==> src/rtl/downcounter.sv <==
// Synchronous N-bit down counter with parallel load, zero decode and registered borrow pulse.
// Optional macro DOWNCOUNTER_AUTORELOAD_EN adds a reload register used as the underflow value.
module downcounter #(
  parameter int N = 4
) (
  input  logic         clk,
  input  logic         rst_n,
  input  logic         en,
  input  logic         load,
  input  logic [N-1:0] d,
  output logic [N-1:0] q,
  output logic         zero,
  output logic         borrow
);

  logic [N-1:0] wrap_val;

`ifdef DOWNCOUNTER_AUTORELOAD_EN
  logic [N-1:0] reload;

  always_ff @(posedge clk) begin
    if (!rst_n) begin
      reload <= '0;
    end else if (load) begin
      reload <= d;
    end
  end

  assign wrap_val = reload;
`else
  assign wrap_val = '1;
`endif

  // Priority: reset, load, enable, hold; borrow is high only after an underflowing edge.
  always_ff @(posedge clk) begin
    if (!rst_n) begin
      q      <= '0;
      borrow <= 1'b0;
    end else if (load) begin
      q      <= d;
      borrow <= 1'b0;
    end else if (en) begin
      if (q == '0) begin
        q      <= wrap_val;
        borrow <= 1'b1;
      end else begin
        q      <= q - 1'b1;
        borrow <= 1'b0;
      end
    end else begin
      borrow <= 1'b0;
    end
  end

  assign zero = (q == '0);

endmodule

==> config.mk <==
export PLATFORM = asap7
export DESIGN_NAME = downcounter
export DESIGN_NICKNAME = d
export VERILOG_FILES = /design/src/rtl/downcounter.sv
export SDC_FILE = /design/constraint.sdc
export NUM_CORES = 1
export LEC_CHECK = 0
export ABC_AREA = 1
export BUFFER_PORTS_ARGS = -buffer_cell BUFx2_ASAP7_75t_R
export CORE_AREA = 2 2 6.1 6.3
export CORNER = BC
export CTS_BUF_LIST = BUFx16f_ASAP7_75t_R
export CTS_CLUSTER_SIZE = 10
export DETAILED_ROUTE_END_ITERATION = 8
export DIE_AREA = 0 0 8.1 8.3
export PLACE_DENSITY_LB_ADDON = 0.1
export SLEW_MARGIN = 25
export SYNTH_ARGS = -nofsm -noshare
export SYNTH_HDL_FRONTEND = slang
export SYNTH_SLANG_ARGS = --single-unit
==> constraint.sdc <==
# times in ps, capacitances in fF
create_clock -name clk -period 130 [get_ports clk]
set_input_delay 13 -clock clk [delete_from_list [all_inputs] [get_ports clk]]
set_output_delay 13 -clock clk [all_outputs]
set_load 1 [all_outputs]
==> metrics <==
status finished clean; endpoints failing setup 0; first-pass GRT wire length 164 um; sequential fraction of the synthesis area 30.67%; Antenna Cells 0; Total Power 379.8 uW; period utilisation layout 97.49%; Inst Count DP 78; Least-Margin Pin Slew 37.13 ps; Slew headroom 88.40%; Skew-Pair Late Insertion Delay 26 ps; # H-tree levels 1; Worst EP required 117 ps; total congestion overflow 0; Finished Layout Cells 85; Synth async-reset ratio 0%; minimum clock period 126.7 ps; root buffer selected by CTS BUFx16f; count of final hold-check violations 0; iteration count of the initial detailed-routing pass 2; final WL 98 um; critical path class flip-flop to primary output; Max clock buf depth 2; Die H 8.300 um; Placed Area 6.517 um^2; Pleak 0.004731 uW; setup TNS 0 ps; largest net degree at the start of global routing 8; Iter 0 DRT Violations 1; Mean Syn Cell Area 0.1358 um^2; Layout area overhead 63.81%; proportion of layout cells with a drive suffix above 1 54.55%; CP arrival 114 ps; syn_nets 43; Initial Util 29.37%; vias in the first global route 373; mapped cell area 4.753 um^2; routability cong. 0.4860; Clock transition at path regs 5 ps; Critical Path End Type primary output; Hold Path Class input port to flip-flop; All-Layer GR Usage 2.067%; Max Fclk 7.890 GHz; CP Launch Type flip-flop; Synth area leader DFFHQNx1; maximum vdd drop 21.80 mV; leading cell types by count after synthesis 5 x AOI21x1, 5 x DFFHQNx1, 5 x INVx1; Placement Rows 15; Post-Synthesis Cells 35; P per Cell Area 48780 mW/mm^2; ranking of synthesized cells by area DFFHQNx1 31%, AOI21x1 12%, AOI22x1 9.2%; CTS buffer count 3; clk sinks 5; port bufs 13; CP max FO 3; Die Footprint 67.23 um^2; final net count 64; routed via count 344; post-route design area 7.786 um^2; Yosys top cell area share 30.67%; fin. max-slew vios 0; CTS tree done; CORE AREA 16.18 um^2; #FFs+latches synth 5; Fillers 87; Final ANT Viol Nets 0; Top Ports 14; Worst Clk Skew 0.8644 ps; wire per inst 1.153 um; Top FF cell, synth DFFHQNx1; Die Width 8.100 um; drt drc 0; Max-cap violations 0; warning count from the yosys run 1; Netlist cell types 18; final HPWL from detailed placement 87.50 um; vias per inst 4.047; RSZ-0062 raised after global routing true
critical path, cell delays in order (launching register included):
cell      delay, ps
DFFHQNx1         41
NAND2x2          17
NOR3x2           13
BUFx3            15
sequential cells by signal, indices dropped and copies added, names as in the netlist:
register / flops
borrow: 1
q: 4
metrics by stage:
step	hold WS, ps	setup slack [ps]	utilization [%]
floorplan	13.01	9.284	-
global placement	26.57	13.61	40.27
detailed placement	26.79	12.45	40.27
CTS	2.313	0.9534	48.02
global route	2.594	-0.5776	48.11
finish	2.647	3.262	48.11
where the power goes:
| part | internal [uW] | switching [uW] |
|---|---|---|
| combinational | 28.0 | 29.5 |
| sequential | 63.8 | 4.44 |
| clock | 211 | 43.0 |
cells in the final DEF, fill, tap and decap left out, drive strengths merged, types with 2 or more instances in the layout:
master | Yosys | layout
DFFHQN | 5 | 5
NAND2 | 3 | 3
NOR2 | 3 | 3
AOI22 | 3 | 3
AND2 | 2 | 2
AOI21 | 5 | 5
INV | 7 | 8
BUF | 1 | 20
worst paths after layout:
kind	start	to	slack, ps	cells after the start
worst min register to register	q[2]$_SDFFE_PN0P_	q[2]$_SDFFE_PN0P_	58	3
worst max-delay path	q[0]$_SDFFE_PN0P_	zero	3	3
worst min-delay path	d[0]	q[0]$_SDFFE_PN0P_	3	3
worst max register to register	q[0]$_SDFFE_PN0P_	q[3]$_SDFFE_PN0P_	7	5
logic make-up after synthesis:
logic type,count (synthesis),share of synthesized area [%]
compound gates,10,25.77
flops,5,30.67
xor+xnor,1,3.374
buf+inv,8,11.96
simple gates,11,28.22
layer usage:
metal	vias up	wire, um	GRT usage, %
M1	150	-	-
M2	163	33	3.109
M3	20	43	3.621
M4	11	12	2.519
M5	0	9	1.120
M6	0	0	0
M7	-	0	0
final cells by class:
class / count / area [um^2] / area share [%]
clock buffer: 3 / 0.9623 / 12.36
sequential: 5 / 1.458 / 18.73
inverter: 7 / 0.4228 / 5.431
clock inverter: 1 / 0.04374 / 0.5618
multi-input combinational: 22 / 2.726 / 35.02
tap: 30 / 0.8748 / 11.24
timing repair buffer: 17 / 1.298 / 16.67
repair_timing:
action | CTS | global route
setup endpoints to repair | 1 | 1
resized for setup | 0 | 1
hold buffers | 1 | 0
hold endpoints to repair | 1 | 0
setup buffers | 2 | 0
pin swaps | 1 | 1
Power figures use the tool's default switching activity.
